==> config.mk <==
export PLATFORM = ihp-sg13g2
export DESIGN_NAME = range_pair_scorer
export DESIGN_NICKNAME = d
export VERILOG_FILES = /design/src/rtl/range_pkg.sv /design/src/rtl/range_cmp.sv /design/src/rtl/range_pair_scorer.sv
export SDC_FILE = /design/constraint.sdc
export NUM_CORES = 1
export LEC_CHECK = 0
export ABC_AREA = 1
export BUFFER_PORTS_ARGS = -buffer_cell sg13g2_buf_2
export CORE_ASPECT_RATIO = 1.5
export CORE_UTILIZATION = 35
export DETAILED_ROUTE_END_ITERATION = 12
export PLACE_DENSITY = 0.58
export SETUP_SLACK_MARGIN = 0.2
export SKIP_CTS_REPAIR_TIMING = 1
export SYNTH_ARGS = -nofsm -noshare
export SYNTH_HDL_FRONTEND = slang
export SYNTH_SLANG_ARGS = --single-unit
export TNS_END_PERCENT = 5
==> constraint.sdc <==
create_clock -name clk -period 1.49 [get_ports clk]
set_input_delay 0.0745 -clock clk [delete_from_list [all_inputs] [get_ports clk]]
set_output_delay 0.0745 -clock clk [all_outputs]
set_load 0.01 [all_outputs]
==> src/rtl/range_pkg.sv <==
// Shared definitions for the range-pair scorer: default widths, state encoding
// and the saturating counter increment.
package range_pkg;

  localparam int unsigned DEF_VAL_W = 8;
  localparam int unsigned DEF_CNT_W = 16;
  localparam int unsigned STATE_W   = 3;
  localparam int unsigned MAX_CNT_W = 32;

  localparam logic [STATE_W-1:0] S_IDLE    = 3'd0;
  localparam logic [STATE_W-1:0] S_L_LO    = 3'd1;
  localparam logic [STATE_W-1:0] S_L_HI    = 3'd2;
  localparam logic [STATE_W-1:0] S_R_LO    = 3'd3;
  localparam logic [STATE_W-1:0] S_R_HI    = 3'd4;
  localparam logic [STATE_W-1:0] S_COMPARE = 3'd5;
  localparam logic [STATE_W-1:0] S_DONE    = 3'd6;

  typedef enum logic [STATE_W-1:0] {
    ST_IDLE    = S_IDLE,
    ST_L_LO    = S_L_LO,
    ST_L_HI    = S_L_HI,
    ST_R_LO    = S_R_LO,
    ST_R_HI    = S_R_HI,
    ST_COMPARE = S_COMPARE,
    ST_DONE    = S_DONE
  } state_e;

  // Returns {hit, next}: hit is set when the increment was attempted at max_val.
  function automatic logic [MAX_CNT_W:0] sat_inc(input logic [MAX_CNT_W-1:0] val,
                                                  input logic [MAX_CNT_W-1:0] max_val);
    logic [MAX_CNT_W:0] res;
    if (val >= max_val) begin
      res = {1'b1, max_val};
    end else begin
      res = {1'b0, val + MAX_CNT_W'(1)};
    end
    return res;
  endfunction

endpackage

==> src/rtl/range_cmp.sv <==
// Combinational classification of one pair of inclusive ranges.
module range_cmp
  import range_pkg::*;
#(
  parameter int unsigned VAL_W = DEF_VAL_W
) (
  input  logic [VAL_W-1:0] l_lo_i,
  input  logic [VAL_W-1:0] l_hi_i,
  input  logic [VAL_W-1:0] r_lo_i,
  input  logic [VAL_W-1:0] r_hi_i,
  output logic             malformed_o,
  output logic             contain_o,
  output logic             overlap_o
);

  assign malformed_o = (l_lo_i > l_hi_i) | (r_lo_i > r_hi_i);
  assign contain_o   = ((l_lo_i <= r_lo_i) & (r_hi_i <= l_hi_i)) |
                       ((r_lo_i <= l_lo_i) & (l_hi_i <= r_hi_i));
  assign overlap_o   = (l_lo_i <= r_hi_i) & (r_lo_i <= l_hi_i);

endmodule

==> src/rtl/range_pair_scorer.sv <==
// Streaming scorer: collects four bounds per pair over valid/ready and keeps
// saturating totals of contained, overlapping, well-formed and malformed pairs.
module range_pair_scorer
  import range_pkg::*;
#(
  parameter int unsigned VAL_W = DEF_VAL_W,
  parameter int unsigned CNT_W = DEF_CNT_W
) (
  input  logic             clk,
  input  logic             rst_n,
  input  logic             start,
  input  logic [VAL_W-1:0] in_data,
  input  logic             in_valid,
  output logic             in_ready,
  input  logic             in_last,
  output logic [CNT_W-1:0] sum_contain,
  output logic [CNT_W-1:0] sum_overlap,
  output logic [CNT_W-1:0] pair_count,
  output logic [CNT_W-1:0] bad_count,
  output logic             sat,
  output logic             busy,
  output logic             done
);

  localparam logic [MAX_CNT_W-1:0] CNT_MAX = MAX_CNT_W'((64'd1 << CNT_W) - 64'd1);

  state_e state_q, state_d;
  logic [VAL_W-1:0] l_lo_q, l_lo_d, l_hi_q, l_hi_d;
  logic [VAL_W-1:0] r_lo_q, r_lo_d, r_hi_q, r_hi_d;
  logic             last_q, last_d;
  logic [CNT_W-1:0] contain_q, contain_d, overlap_q, overlap_d;
  logic [CNT_W-1:0] pair_q, pair_d, bad_q, bad_d;
  logic             sat_q, sat_d;
  logic             in_ready_q, in_ready_d, busy_q, busy_d, done_q, done_d;

  logic             beat, trunc;
  logic             malformed, contain, overlap;
  logic [CNT_W:0]   inc_contain, inc_overlap, inc_pair, inc_bad;

  // Narrow wrapper around the package increment: {hit, next} at CNT_W bits.
  function automatic logic [CNT_W:0] bump(input logic [CNT_W-1:0] v);
    logic [MAX_CNT_W:0] r;
    r = sat_inc(MAX_CNT_W'(v), CNT_MAX);
    return {r[MAX_CNT_W], CNT_W'(r[MAX_CNT_W-1:0])};
  endfunction

  assign inc_contain = bump(contain_q);
  assign inc_overlap = bump(overlap_q);
  assign inc_pair    = bump(pair_q);
  assign inc_bad     = bump(bad_q);

  range_cmp #(.VAL_W(VAL_W)) u_cmp (
    .l_lo_i      (l_lo_q),
    .l_hi_i      (l_hi_q),
    .r_lo_i      (r_lo_q),
    .r_hi_i      (r_hi_q),
    .malformed_o (malformed),
    .contain_o   (contain),
    .overlap_o   (overlap)
  );

  // in_ready_q is high exactly in the four GET states, so it qualifies a beat.
  assign beat  = in_valid & in_ready_q;
  assign trunc = beat & in_last &
                 ((state_q == ST_L_LO) | (state_q == ST_L_HI) | (state_q == ST_R_LO));

  always_comb begin
    state_d   = state_q;
    l_lo_d    = l_lo_q;
    l_hi_d    = l_hi_q;
    r_lo_d    = r_lo_q;
    r_hi_d    = r_hi_q;
    last_d    = last_q;
    contain_d = contain_q;
    overlap_d = overlap_q;
    pair_d    = pair_q;
    bad_d     = bad_q;
    sat_d     = sat_q;

    unique case (state_q)
      ST_IDLE, ST_DONE: begin
        if (start) begin
          contain_d = '0;
          overlap_d = '0;
          pair_d    = '0;
          bad_d     = '0;
          sat_d     = 1'b0;
          state_d   = ST_L_LO;
        end
      end
      ST_L_LO: begin
        if (beat) begin
          l_lo_d  = in_data;
          state_d = in_last ? ST_DONE : ST_L_HI;
        end
      end
      ST_L_HI: begin
        if (beat) begin
          l_hi_d  = in_data;
          state_d = in_last ? ST_DONE : ST_R_LO;
        end
      end
      ST_R_LO: begin
        if (beat) begin
          r_lo_d  = in_data;
          state_d = in_last ? ST_DONE : ST_R_HI;
        end
      end
      ST_R_HI: begin
        if (beat) begin
          r_hi_d  = in_data;
          last_d  = in_last;
          state_d = ST_COMPARE;
        end
      end
      ST_COMPARE: begin
        if (malformed) begin
          bad_d = inc_bad[CNT_W-1:0];
          sat_d = sat_d | inc_bad[CNT_W];
        end else begin
          pair_d = inc_pair[CNT_W-1:0];
          sat_d  = sat_d | inc_pair[CNT_W];
          if (contain) begin
            contain_d = inc_contain[CNT_W-1:0];
            sat_d     = sat_d | inc_contain[CNT_W];
          end
          if (overlap) begin
            overlap_d = inc_overlap[CNT_W-1:0];
            sat_d     = sat_d | inc_overlap[CNT_W];
          end
        end
        state_d = last_q ? ST_DONE : ST_L_LO;
      end
      default: state_d = ST_IDLE;
    endcase

    // A partial pair cut short by in_last is discarded and counted as bad.
    if (trunc) begin
      bad_d = inc_bad[CNT_W-1:0];
      sat_d = sat_d | inc_bad[CNT_W];
    end

    in_ready_d = (state_d == ST_L_LO) | (state_d == ST_L_HI) |
                 (state_d == ST_R_LO) | (state_d == ST_R_HI);
    busy_d     = in_ready_d | (state_d == ST_COMPARE);
    done_d     = (state_d == ST_DONE);
  end

  always_ff @(posedge clk or negedge rst_n) begin
    if (!rst_n) begin
      state_q    <= ST_IDLE;
      l_lo_q     <= '0;
      l_hi_q     <= '0;
      r_lo_q     <= '0;
      r_hi_q     <= '0;
      last_q     <= 1'b0;
      contain_q  <= '0;
      overlap_q  <= '0;
      pair_q     <= '0;
      bad_q      <= '0;
      sat_q      <= 1'b0;
      in_ready_q <= 1'b0;
      busy_q     <= 1'b0;
      done_q     <= 1'b0;
    end else begin
      state_q    <= state_d;
      l_lo_q     <= l_lo_d;
      l_hi_q     <= l_hi_d;
      r_lo_q     <= r_lo_d;
      r_hi_q     <= r_hi_d;
      last_q     <= last_d;
      contain_q  <= contain_d;
      overlap_q  <= overlap_d;
      pair_q     <= pair_d;
      bad_q      <= bad_d;
      sat_q      <= sat_d;
      in_ready_q <= in_ready_d;
      busy_q     <= busy_d;
      done_q     <= done_d;
    end
  end

  assign in_ready    = in_ready_q;
  assign sum_contain = contain_q;
  assign sum_overlap = overlap_q;
  assign pair_count  = pair_q;
  assign bad_count   = bad_q;
  assign sat         = sat_q;
  assign busy        = busy_q;
  assign done        = done_q;

endmodule

; Word level (Yosys, flattened, before mapping)
; Index checks and enable logic that the tools add are counted.
[word_totals]
regBits = 104
inputBits = 13
out_inout_bits = 68
elab_cells = 113
[op_classes]
n_addsub = 4
magnitude_cmp = 12
n_eq_ne = 18
n_mux = 34
n_bitwise = 19
reduce_logical = 12
[op_table]
columns = operator, n
row1 = $mux W33, 4
row2 = $mux W16, 8
row3 = $pmux W16 S2, 4
row4 = $add A16 B1 Y17 const B, 4
row5 = $ge A16 B16 Y1 const B, 4
row6 = $le A8 B8 Y1, 6
row7 = $mux W3, 8
row8 = $eq A3 B3 Y1 const B, 6
row9 = $pmux W3 S6, 1
row10 = $gt A8 B8 Y1, 2
row11 = $or A1 B1 Y1, 13
row12 = $eq A3 B2 Y1 const B, 4
row13 = $ne A2 B2 Y1 const B, 4
row14 = $reduce_and A2 Y1, 4
row15 = $reduce_and A4 Y1, 2
row16 = $mux W1, 7
row17 = $and A1 B1 Y1, 6
row18 = $eq A3 B1 Y1 const B, 2
row19 = $ne A3 B3 Y1 const B, 2
row20 = $reduce_and A3 Y1, 2
row21 = $logic_not A3 Y1, 1
row22 = $reduce_bool A3 Y1, 1
row23 = $mux W2, 1
row24 = $pmux W1 S2, 1
row25 = 2 further kinds, 2

; Logic depth before layout (Yosys ltp)
; Gate-level depths: netlist of the first run.
[depth]
ltp_word = 13
ltp_mapped = 19
depth_no_buf = 17

; Cells and area by module
; From an unflattened synthesis of the first run, not the netlist that was laid out.
[hier_totals]
cells_unflattened = 851
area_unflattened_um2 = 11463.0
[modules_own_cells]
columns = module, instances, cells_per_inst, area_per_inst_um2, seq_area_each_um2
row1 = range_pair_scorer, 1, 602, 9382.1, 5094.8
row2 = range_cmp, 1, 249, 2080.9, 0.0

; Worst setup path before layout of the first run
; Ideal clock, no wire load.
[synth_timing]
kind = reg-to-reg
startpoint = register pair_q[0], in the netlist pair_count[0]
endpoint = register pair_q[11], in the netlist pair_count[11]
setup_ns = 0.130
arrival_time_ns = 1.571
t_required_ns = 1.360
path_slack_ns = -0.211
stages_incl_launch_ff = 17
n_path_buf = 2
synth_period_minus_slack_ns = 1.701
path_cell_list = dfrbpq_1 -> nand3_1 -> nor2_2 -> nand2_2 -> nor2_2 -> nand2_2 -> nor2_2 -> nand3_1 -> nor2_2 -> nand3_1 -> nor2_2 -> nand2b_1 -> buf_4 -> buf_4 -> nand2_1 -> nand2_1 -> o21ai_1
[synth_between]
elab_chain_cells = 4
word_cells_on_any_way = 5
cone_classes = add/sub: 1 / order compare: 1 / mux: 3
[synth_rtl]
columns = item, line_no
row1 = "start, declared", range_pair_scorer.sv:32  ; logic [CNT_W-1:0] pair_q, pair_d, bad_q, bad_d;
row2 = "start signal, assigned", range_pair_scorer.sv:174  ; pair_q <= pair_d;
row3 = $add A16 B1 Y17 or $ge A16 B16 Y1 (tied branches), "range_pkg.sv:35, range_pkg.sv:32"
row4 = $mux W33 (*), range_pkg.sv:32  ; if (val >= max_val) begin
row5 = $mux W16 (*), range_pair_scorer.sv:117  ; if (malformed) begin
row6 = $pmux W16 S2 (*), range_pair_scorer.sv:80  ; unique case (state_q)
; Every way passes the cells marked *; elsewhere a longest branch is shown, timed or not. The select of a mux whose other input is x is not followed.
; A chain may end at the register's enable or synchronous reset.

; Final worst setup path of the first run
[layout_timing]
startpoint = register pair_q[2], in the netlist pair_count[2]
endpoint = register pair_q[9], in the netlist pair_count[9]
; Same word-level chain as after synthesis.

==> results of run 1 <==
==> per-stage QoR <==
| step | setup TNS [ns] | util | worst slack, ns | hold WS [ns] |
|---|---|---|---|---|
| floorplan | -7.716 | - | -0.2000 | 0.1715 |
| global placement | -7.092 | 0.4216 | -0.1774 | 0.2492 |
| detailed placement | -7.681 | 0.4216 | -0.1905 | 0.2522 |
| CTS | -8.790 | 0.4470 | -0.2123 | -0.06896 |
| global route | -12.11 | 0.4609 | -0.2445 | 0.07167 |
| finish | -1.590 | 0.4609 | -0.07994 | 0.06573 |
==> worst max path at each step <==
stage	end	slack [ns]
2_1_floorplan	pair_count[11]	-0.20
3_3_place_gp	sum_contain[9]	-0.18
3_5_place_dp	sum_contain[12]	-0.19
4_1_cts	sum_contain[12]	-0.21
5_1_grt	pair_count[4]	-0.24
6_report	pair_count[9]	-0.08
==> metal layers <==
metal	wire length, microns	part of all wire	up-vias
Metal5	0	0	-
Metal4	610	0.026	0
Metal3	9020	0.38	98
Metal2	13860	0.59	2595
Metal1	-	-	3326
==> final cells by class <==
| cell class | count | area [sq um] | area share |
|---|---|---|---|
| Timing Repair Buffer | 291 | 2587 | 0.1797 |
| Multi-Input combinational cell | 605 | 5352 | 0.3718 |
| Inverter | 99 | 551.6 | 0.03832 |
| Clock inverter | 8 | 43.55 | 0.003025 |
| Clock buffer | 17 | 749.3 | 0.05205 |
| Sequential cell | 104 | 5111 | 0.3551 |
==> placed cells by master, fill, tap and decap left out, types with 20 or more instances in the layout <==
cell / count
nand2b_1: 20
nand2_1: 237
buf_1: 164
dfrbpq_1: 95
nor2_1: 57
a21oi_1: 31
nand3_1: 47
o21ai_1: 72
a22oi_1: 24
nand2_2: 24
inv_1: 100
buf_2: 100
xnor2_1: 25
==> cells by family (layout without fill, tap and decap cells) <==
group | Yosys count | count (layout) | synth area share
simple gates | 441 | 441 | 0.3159
compound gates | 133 | 133 | 0.1143
buf+inv | 125 | 415 | 0.07057
flops | 104 | 104 | 0.4587
xor+xnor | 31 | 31 | 0.04051
==> state kept, by name, summed over array words and instances (netlist names) <==
signal       flops
bad_count       16
pair_count      16
sum_contain     16
sum_overlap     16
l_hi_q           8
l_lo_q           8
r_hi_q           8
r_lo_q           8
state_q          3
busy             1
done             1
in_ready         1
last_q           1
sat              1
==> where the power goes <==
part	switching [mW]	internal, mW	total, mW
clock	0.862	1.62	2.49
sequential	0.282	4.58	4.86
combinational	1.92	1.44	3.36
total	3.06	7.64	10.7
==> critical path, cell delays in order, from the launching register on <==
cell	delay (ns)
dfrbpq_1	0.18
nand3_1	0.11
nor2_2	0.09
nand2_2	0.07
nor2_2	0.09
nand2_2	0.07
nor2_2	0.07
nand3_1	0.11
nor2_2	0.08
nand3_1	0.15
nor2_2	0.10
nand2b_2	0.09
buf_8	0.10
nand2_1	0.03
nand2_1	0.05
o21ai_1	0.04
==> metrics.csv, run 1 <==
stage,metric,value,unit
status,status,"complete, but fails checks",
status,failing checks,"max-fanout violations, negative setup slack",
timing,fin. max-slew vios,0,
min_path,min-delay worst type,in2async,
drt,Routed wire per std cell,20.90,microns
timing,Worst slew margin,0.8882,
grt,first-pass GRT wire length,38020,microns
placement,Port Buffers,80,
clock_network,H-tree levels,4,
logic_synthesis,post-synth top area cell,dfrbpq_1,
grt,pin count of the biggest net entering global routing,17,
logic_synthesis,Avg Inst Size Synth,13.32,sq um
grt,antenna violations before repair,0,
clock_network,Max Root-Sink Buffers,2,
grt,global-route Metal2 utilization,0.1949,
grt,GR Util All Layers,0.07065,
timing,setup ws final,-0.07994,ns
drt,Routed Antenna Nets,0,
timing,RSZ-0062 raised after global routing,yes,
critical_path,crit path kind,reg2reg,
timing,Tmin final,1.570,ns
logic_synthesis,Synth top area share,0.4587,
critical_path,CP arrival,1.74,ns
logic_synthesis,synth unique cells,28,
clock_network,root buffer cell,buf_8,
critical_path,FF-to-FF Start,pair_count[2],
run,Max Cap Viol,0,
grt,gr busiest metal,Metal2,
grt,grt Metal4 use,0.001073,
floorplan,Die Area,45690,sq um
placement,Cells after DPL,1080,
final_layout,share of layout cells above drive strength 1,0.1824,
floorplan,n_taps,0,
clock_network,CTS sink cnt,104,
placement,DP Area,13170,sq um
final_layout,post-route cell area,14400,sq um
floorplan,Core Area,31230,sq um
logic_synthesis,Synth Flop Type,dfrbpq_1,
drt,detailed router's first-iteration violation count,299,
timing,Final setup viols,53,
critical_path,Reg2Reg Depth,15,
timing,max-fanout violation count,1,
clock_network,CTS tree,done,
critical_path,Crit. Startpoint,pair_count[2],
grt,number of global-route vias before repair,5954,
floorplan,Starting Density,0.3556,
timing,Peak Freq,0.6370,GHz
final_layout,n_diodes,0,
logic_synthesis,register area share after synthesis,0.4587,
power_and_ir_drop,power density cells,743.6,nW/um^2
timing,worst-margin pin slew,0.2803,ns
clock_network,Skew-Pair Late Insertion Delay,0.30,ns
clock_network,CTS Buf Count,17,
drt,# DRC,0,
logic_synthesis,syn_nets,847,
final_layout,Final Non-Filler Cells,1124,
power_and_ir_drop,Tot Pwr,10.71,mW
timing,fin crit share,1.054,
critical_path,peak fanout along the critical path,7,
final_layout,Filler cells,1983,
grt,Metal3 global-route usage,0.09812,
critical_path,kind of start point of the critical path,flip-flop,
drt,final WL,23490,microns
critical_path,R2R Path End,pair_count[9],
logic_synthesis,largest cells by area after synthesis,"dfrbpq_1, nand2_1, o21ai_1",
final_layout,synth-to-layout area growth,29.60,%
final_layout,fin nets,1131,
placement,post-DP HPWL,18800,microns
critical_path,Reg2Reg Setup Slack,-0.08,ns
floorplan,Ports,81,
timing,final hold vios,0,
clock_network,clock slew at reported path FFs,0.03,ns
logic_synthesis,Seq cells post-synth,104,
logic_synthesis,Synth top cells by count,"nand2_1, dfrbpq_1, inv_1",
grt,grt ovf,0,
drt,vias after detailed routing,6019,
critical_path,Setup crit end kind,flip-flop,
logic_synthesis,synthesized instance count,834,
critical_path,Required @ worst endpoint,1.66,ns
placement,Final Wtd Congestion,0.4866,
logic_synthesis,Yosys Warn Count,1,
drt,Vias/cell,5.355,
logic_synthesis,"Cell Area, Synth",11110,sq um
logic_synthesis,most frequent cell after synthesis,nand2_1,
drt,drt pass-1 iters,4,
floorplan,Site Rows,57,
power_and_ir_drop,worst IR drop on VDD,36240,uV
timing,Post-Route Skew,0.008284,ns
floorplan,Die Wd,180.5,microns
power_and_ir_drop,P_leak,1121,nW
floorplan,chip height,253.2,microns
Power figures use the tool's default switching activity.
==> inputs of run 2 (changes only) <==
- BUFFER_PORTS_ARGS: -buffer_cell sg13g2_buf_2 -> not set
- DONT_BUFFER_PORTS: not set -> 1
- PLACE_DENSITY: 0.58 -> 0.55
==> metrics.csv, run 2 (same netlist as run 1, synthesis figures left out) <==
stage,metric,value,unit
timing,Peak Freq,0.6146,GHz
power_and_ir_drop,Net Switching,3.109,mW
clock_network,CTS Buf Count,17,
placement,post-DP HPWL,18200,microns
critical_path,Reg2Reg Setup Slack,-0.14,ns
drt,Metal3 WL,9289,microns
timing,RSZ-0062 raised after global routing,yes,
drt,Metal4 wire length,572,microns
placement,Port Buffers,0,
power_and_ir_drop,internal power,7.702,mW
status,status,"complete, but fails checks",
critical_path,Crit-path slowest cell,dfrbpq_1,
grt,antenna violations before repair,0,
timing,worst-margin pin slew,0.2906,ns
drt,Vias/cell,5.471,
grt,grt ovf,0,
clock_network,Max Root-Sink Buffers,2,
power_and_ir_drop,power density cells,778.4,nW/um^2
critical_path,R2R Path End,sum_overlap[7],
critical_path,kind of start point of the critical path,flip-flop,
final_layout,"commonest non-fill, non-tap cells in the layout","nand2_1, buf_1, inv_1",
drt,Routed wire per std cell,22.20,microns
drt,# DRC,0,
power_and_ir_drop,worst IR drop on VDD,13510,uV
timing,fin crit share,1.092,
critical_path,CP max stage delay,0.22,ns
timing,Worst slew margin,0.8841,
timing,WHS,-0.08856,ns
timing,fin. max-slew vios,0,
power_and_ir_drop,P_leak,1145,nW
floorplan,n_taps,0,
power_and_ir_drop,Comb pwr share,0.322,
floorplan,Site Rows,57,
floorplan,chip height,253.2,microns
critical_path,peak fanout along the critical path,6,
critical_path,FF-to-FF Start,l_hi_q[2],
drt,detailed router's first-iteration violation count,284,
drt,vias after detailed routing,5892,
power_and_ir_drop,clock network fraction of total power,0.230,
clock_network,CTS sink cnt,104,
clock_network,CTS tree,done,
grt,number of global-route vias before repair,5617,
placement,Final Wtd Congestion,0.4785,
final_layout,post-route cell area,13890,sq um
timing,Tmin final,1.627,ns
final_layout,synth-to-layout area growth,25.04,%
clock_network,clock slew at reported path FFs,0.03,ns
placement,DP Area,12580,sq um
final_layout,fin nets,1084,
final_layout,share of layout cells above drive strength 1,0.1161,
floorplan,Starting Density,0.3556,
clock_network,H-tree levels,4,
floorplan,Ports,81,
critical_path,crit path kind,reg2reg,
final_layout,"most common cell after layout, fill and taps aside",nand2_1,
floorplan,Core Area,31230,sq um
clock_network,Skew-Pair Late Insertion Delay,0.30,ns
timing,Final setup viols,52,
grt,first-pass GRT wire length,36570,microns
critical_path,CP arrival,1.81,ns
drt,Routed Antenna Nets,0,
floorplan,Die Area,45690,sq um
floorplan,Die Wd,180.5,microns
critical_path,Reg2Reg Depth,14,
critical_path,crit-path cells,xnor2_1 -> nand2_2 -> a21oi_2 -> nand3_1 -> nor2b_1 -> nor2b_1 -> nand3_1 -> buf_2 -> inv_2 -> nand2_2 -> buf_2 -> buf_4 -> a21oi_1 -> nand2b_1,
timing,Post-Route Skew,0.007330,ns
grt,GR Util All Layers,0.06906,
timing,final hold vios,81,
final_layout,n_diodes,0,
power_and_ir_drop,sequential share of power,0.448,
critical_path,Required @ worst endpoint,1.67,ns
drt,final WL,23910,microns
drt,drt pass-1 iters,5,
run,Max Cap Viol,0,
critical_path,Setup crit end kind,flip-flop,
timing,setup ws final,-0.1372,ns
drt,Metal2 wire length,14050,microns
min_path,min-delay worst type,in2async,
clock_network,root buffer cell,buf_8,
grt,pin count of the biggest net entering global routing,105,
power_and_ir_drop,sw frac,0.2876,
timing,max-fanout violation count,2,
status,failing checks,"negative hold slack, max-fanout violations, negative setup slack",
-- run 2: cell count changes in the layout (fill, tap and decap cells not counted), moves of 4 or more --
cell	delta
inv_1	+4
buf_8	-4
inv_2	-4
buf_1	+30
buf_2	-75
nand2_1	+4
dfrbpq_1	-4
dfrbpq_2	+4
nand2_2	-4
-- run 2: per-stage QoR --
step / total power, mW / worst slack, ns / TNS, ns / util / instances
global placement: 8.128 / -0.1528 / -6.537 / 0.4029 / 1029
global route: 11.45 / -0.2431 / -12.63 / 0.4447 / 1077
floorplan: 6.725 / -0.2000 / -7.716 / - / 834
finish: 10.81 / -0.1372 / -4.257 / 0.4447 / 1077
detailed placement: 8.135 / -0.1631 / -8.036 / 0.4029 / 1029
CTS: 10.66 / -0.1794 / -8.545 / 0.4283 / 1054
-- run 2: how the worst max path moves through the flow --
stage | startpoint | endpoint | depth (start not counted)
detailed placement | l_lo_q[1] | pair_count[12] | 13
CTS | l_lo_q[1] | sum_contain[2] | 15
global placement | l_lo_q[6] | sum_contain[13] | 13
global route | l_lo_q[7] | sum_overlap[7] | 16
floorplan | pair_count[0] | pair_count[11] | 16
finish | l_hi_q[2] | sum_overlap[7] | 14
-- run 2: power groups by stage --
stage	combinational (mW)	sequential, mW	clock, mW
after global routing	3.91	4.90	2.64
after CTS	3.29	4.82	2.55
final	3.48	4.84	2.49
after floorplan	1.88	4.85	0
after global placement	3.27	4.85	0
after detailed placement	3.27	4.86	0
-- run 2: final cells by class --
type                            instances  area [sq um]
Sequential cell                       104          5118
Timing Repair Buffer                  244          2090
Fill cell                            1992         17340
Multi-Input combinational cell        605          5343
Clock inverter                          8         43.55
Clock buffer                           17         749.3
Inverter                               99         544.3
-- run 2: critical path: cells and delay by family, from the launching register on --
kind / cells / cell delay, ns
xor gates and xnor gates: 1 / 0.13
AOI/OAI and AO/OA: 2 / 0.16
buffers and inverters: 4 / 0.37
and+or+nand+nor: 7 / 0.64
DFF: 1 / 0.22
-- run 2: routing by layer --
layer,global-route usage,part of all wire,vias to the layer above
Metal1,-,-,3228
Metal2,0.1892,0.59,2579
Metal3,0.09760,0.39,85
Metal4,0.00009759,0.024,0
Metal5,0,0,-
==> inputs of run 3 (changes only) <==
- CORE_UTILIZATION: 35 -> 55
- PLACE_DENSITY: 0.55 -> 0.79
- SETUP_SLACK_MARGIN: 0.2 -> 0.15
==> metrics.csv, run 3 (same netlist as run 1, synthesis figures left out) <==
stage,metric,value,unit
floorplan,Starting Density,0.5645,
timing,Final setup viols,52,
floorplan,Die Wd,151.0,microns
placement,Port Buffers,0,
final_layout,"commonest non-fill, non-tap cells in the layout","nand2_1, buf_1, inv_1",
floorplan,Site Rows,45,
timing,setup ws final,-0.2207,ns
floorplan,Die Area,31570,sq um
floorplan,chip height,209.1,microns
timing,Worst slew margin,0.7331,
timing,max-fanout violation count,4,
timing,final hold vios,2,
final_layout,fin util,0.7074,
final_layout,Final Non-Filler Cells,1051,
clock_network,H-tree levels,4,
final_layout,n_diodes,0,
timing,Peak Freq,0.5846,GHz
final_layout,share of layout cells above drive strength 1,0.1399,
grt,antenna violations before repair,0,
timing,Tmin final,1.711,ns
final_layout,Filler cells,898,
final_layout,synth-to-layout area growth,25.32,%
min_path,min-delay worst type,in2async,
grt,pin count of the biggest net entering global routing,105,
floorplan,Core Area,19680,sq um
status,status,"complete, but fails checks",
grt,gr busiest metal,Metal2,
placement,post-DP HPWL,17890,microns
clock_network,CTS tree,done,
clock_network,root buffer cell,buf_8,
critical_path,Required @ worst endpoint,1.67,ns
timing,fin crit share,1.148,
timing,fin. max-slew vios,0,
timing,Post-Route Skew,0.003827,ns
placement,Cells after DPL,1001,
final_layout,"most common cell after layout, fill and taps aside",nand2_1,
drt,Routed Antenna Nets,0,
power_and_ir_drop,worst IR drop on VDD,11050,uV
floorplan,n_taps,0,
timing,worst-margin pin slew,0.6692,ns
clock_network,CTS Buf Count,17,
clock_network,Skew-Pair Late Insertion Delay,0.30,ns
final_layout,post-route cell area,13920,sq um
critical_path,crit path kind,reg2reg,
grt,grt Metal4 use,0.002066,
grt,grt ovf,0,
drt,Vias/cell,6.075,
critical_path,peak fanout along the critical path,4,
critical_path,kind of start point of the critical path,flip-flop,
floorplan,Ports,81,
grt,Metal3 global-route usage,0.1263,
grt,global-route Metal2 utilization,0.2883,
grt,GR Util All Layers,0.1006,
placement,DP Area,12470,sq um
drt,final WL,24420,microns
run,Max Cap Viol,0,
clock_network,Max Root-Sink Buffers,2,
power_and_ir_drop,P_leak,461.1,nW
timing,WHS,-0.002433,ns
placement,Place WS,-0.2547,ns
critical_path,Setup crit end kind,flip-flop,
power_and_ir_drop,power density cells,778.7,nW/um^2
drt,# DRC,0,
drt,Routed wire per std cell,23.24,microns
clock_network,CTS sink cnt,104,
grt,number of global-route vias before repair,5774,
power_and_ir_drop,Tot Pwr,10.84,mW
status,failing checks,"negative hold slack, max-fanout violations, negative setup slack",
final_layout,fin nets,1058,
critical_path,CP arrival,1.89,ns
timing,RSZ-0062 raised after global routing,yes,
timing,Sum Neg Setup Slack,-5.664,ns
placement,Final Wtd Congestion,0.4895,
drt,detailed router's first-iteration violation count,450,
grt,first-pass GRT wire length,37100,microns
drt,drt pass-1 iters,4,
drt,vias after detailed routing,6385,
clock_network,clock slew at reported path FFs,0.03,ns
[run 3: cell types whose count changed in the layout (fill, tap and decap cells not counted), moves of 4 or more]
cell	delta
nand2_2	+29
nand2_1	-29
dfrbpq_2	-5
buf_1	-21
buf_8	+4
buf_2	-13
dfrbpq_1	+5
[run 3: worst max-delay path, cell delays in order, from the launching register on]
cell and delay, ns:
dfrbpq_1 0.18, nand3_1 0.12, nor2_2 0.10, nand4_1 0.18, nor2b_1 0.15, nand2_2 0.09
nor2b_2 0.07, nand4_1 0.16, nor2_1 0.13, nand3_1 0.09, buf_4 0.12, buf_8 0.09
nand2_2 0.03, nand2_2 0.05, nand2_2 0.04
[run 3: final cells by class]
type | count | area (sq um) | share of cell area
clock buffers | 17 | 749.3 | 0.05383
multi-input cells | 605 | 5463 | 0.3925
flip-flops and latches | 104 | 5109 | 0.3670
clock inverters | 8 | 43.55 | 0.003128
repair buffers | 218 | 2007 | 0.1442
inverters | 99 | 547.9 | 0.03936
[run 3: final timing paths]
check	startpoint	endpoint	slack, ns	cells after the start
worst max-delay path	bad_count[0]	bad_count[0]	-0.22	14
worst min-delay path	rst_n	l_hi_q[7]	-0.002	1
worst max register to register	bad_count[0]	bad_count[0]	-0.22	14
worst min register to register	last_q	last_q	0.32	2
max in group asynchronous	rst_n	sat	0.60	1
min in group clk	in_last	state_q[0]	0.03	3
[run 3: power by group]
group / switching [mW] / internal, mW
Sequential: 0.302 / 4.58
Clock: 0.844 / 1.62
Combinational: 2.01 / 1.48
[run 3: metal layers]
metal | up-vias | routed length [microns] | part of all wire
Metal5 | - | 0 | 0
Metal4 | 0 | 1694 | 0.069
Metal3 | 317 | 8654 | 0.35
Metal2 | 2892 | 14070 | 0.58
Metal1 | 3176 | - | -
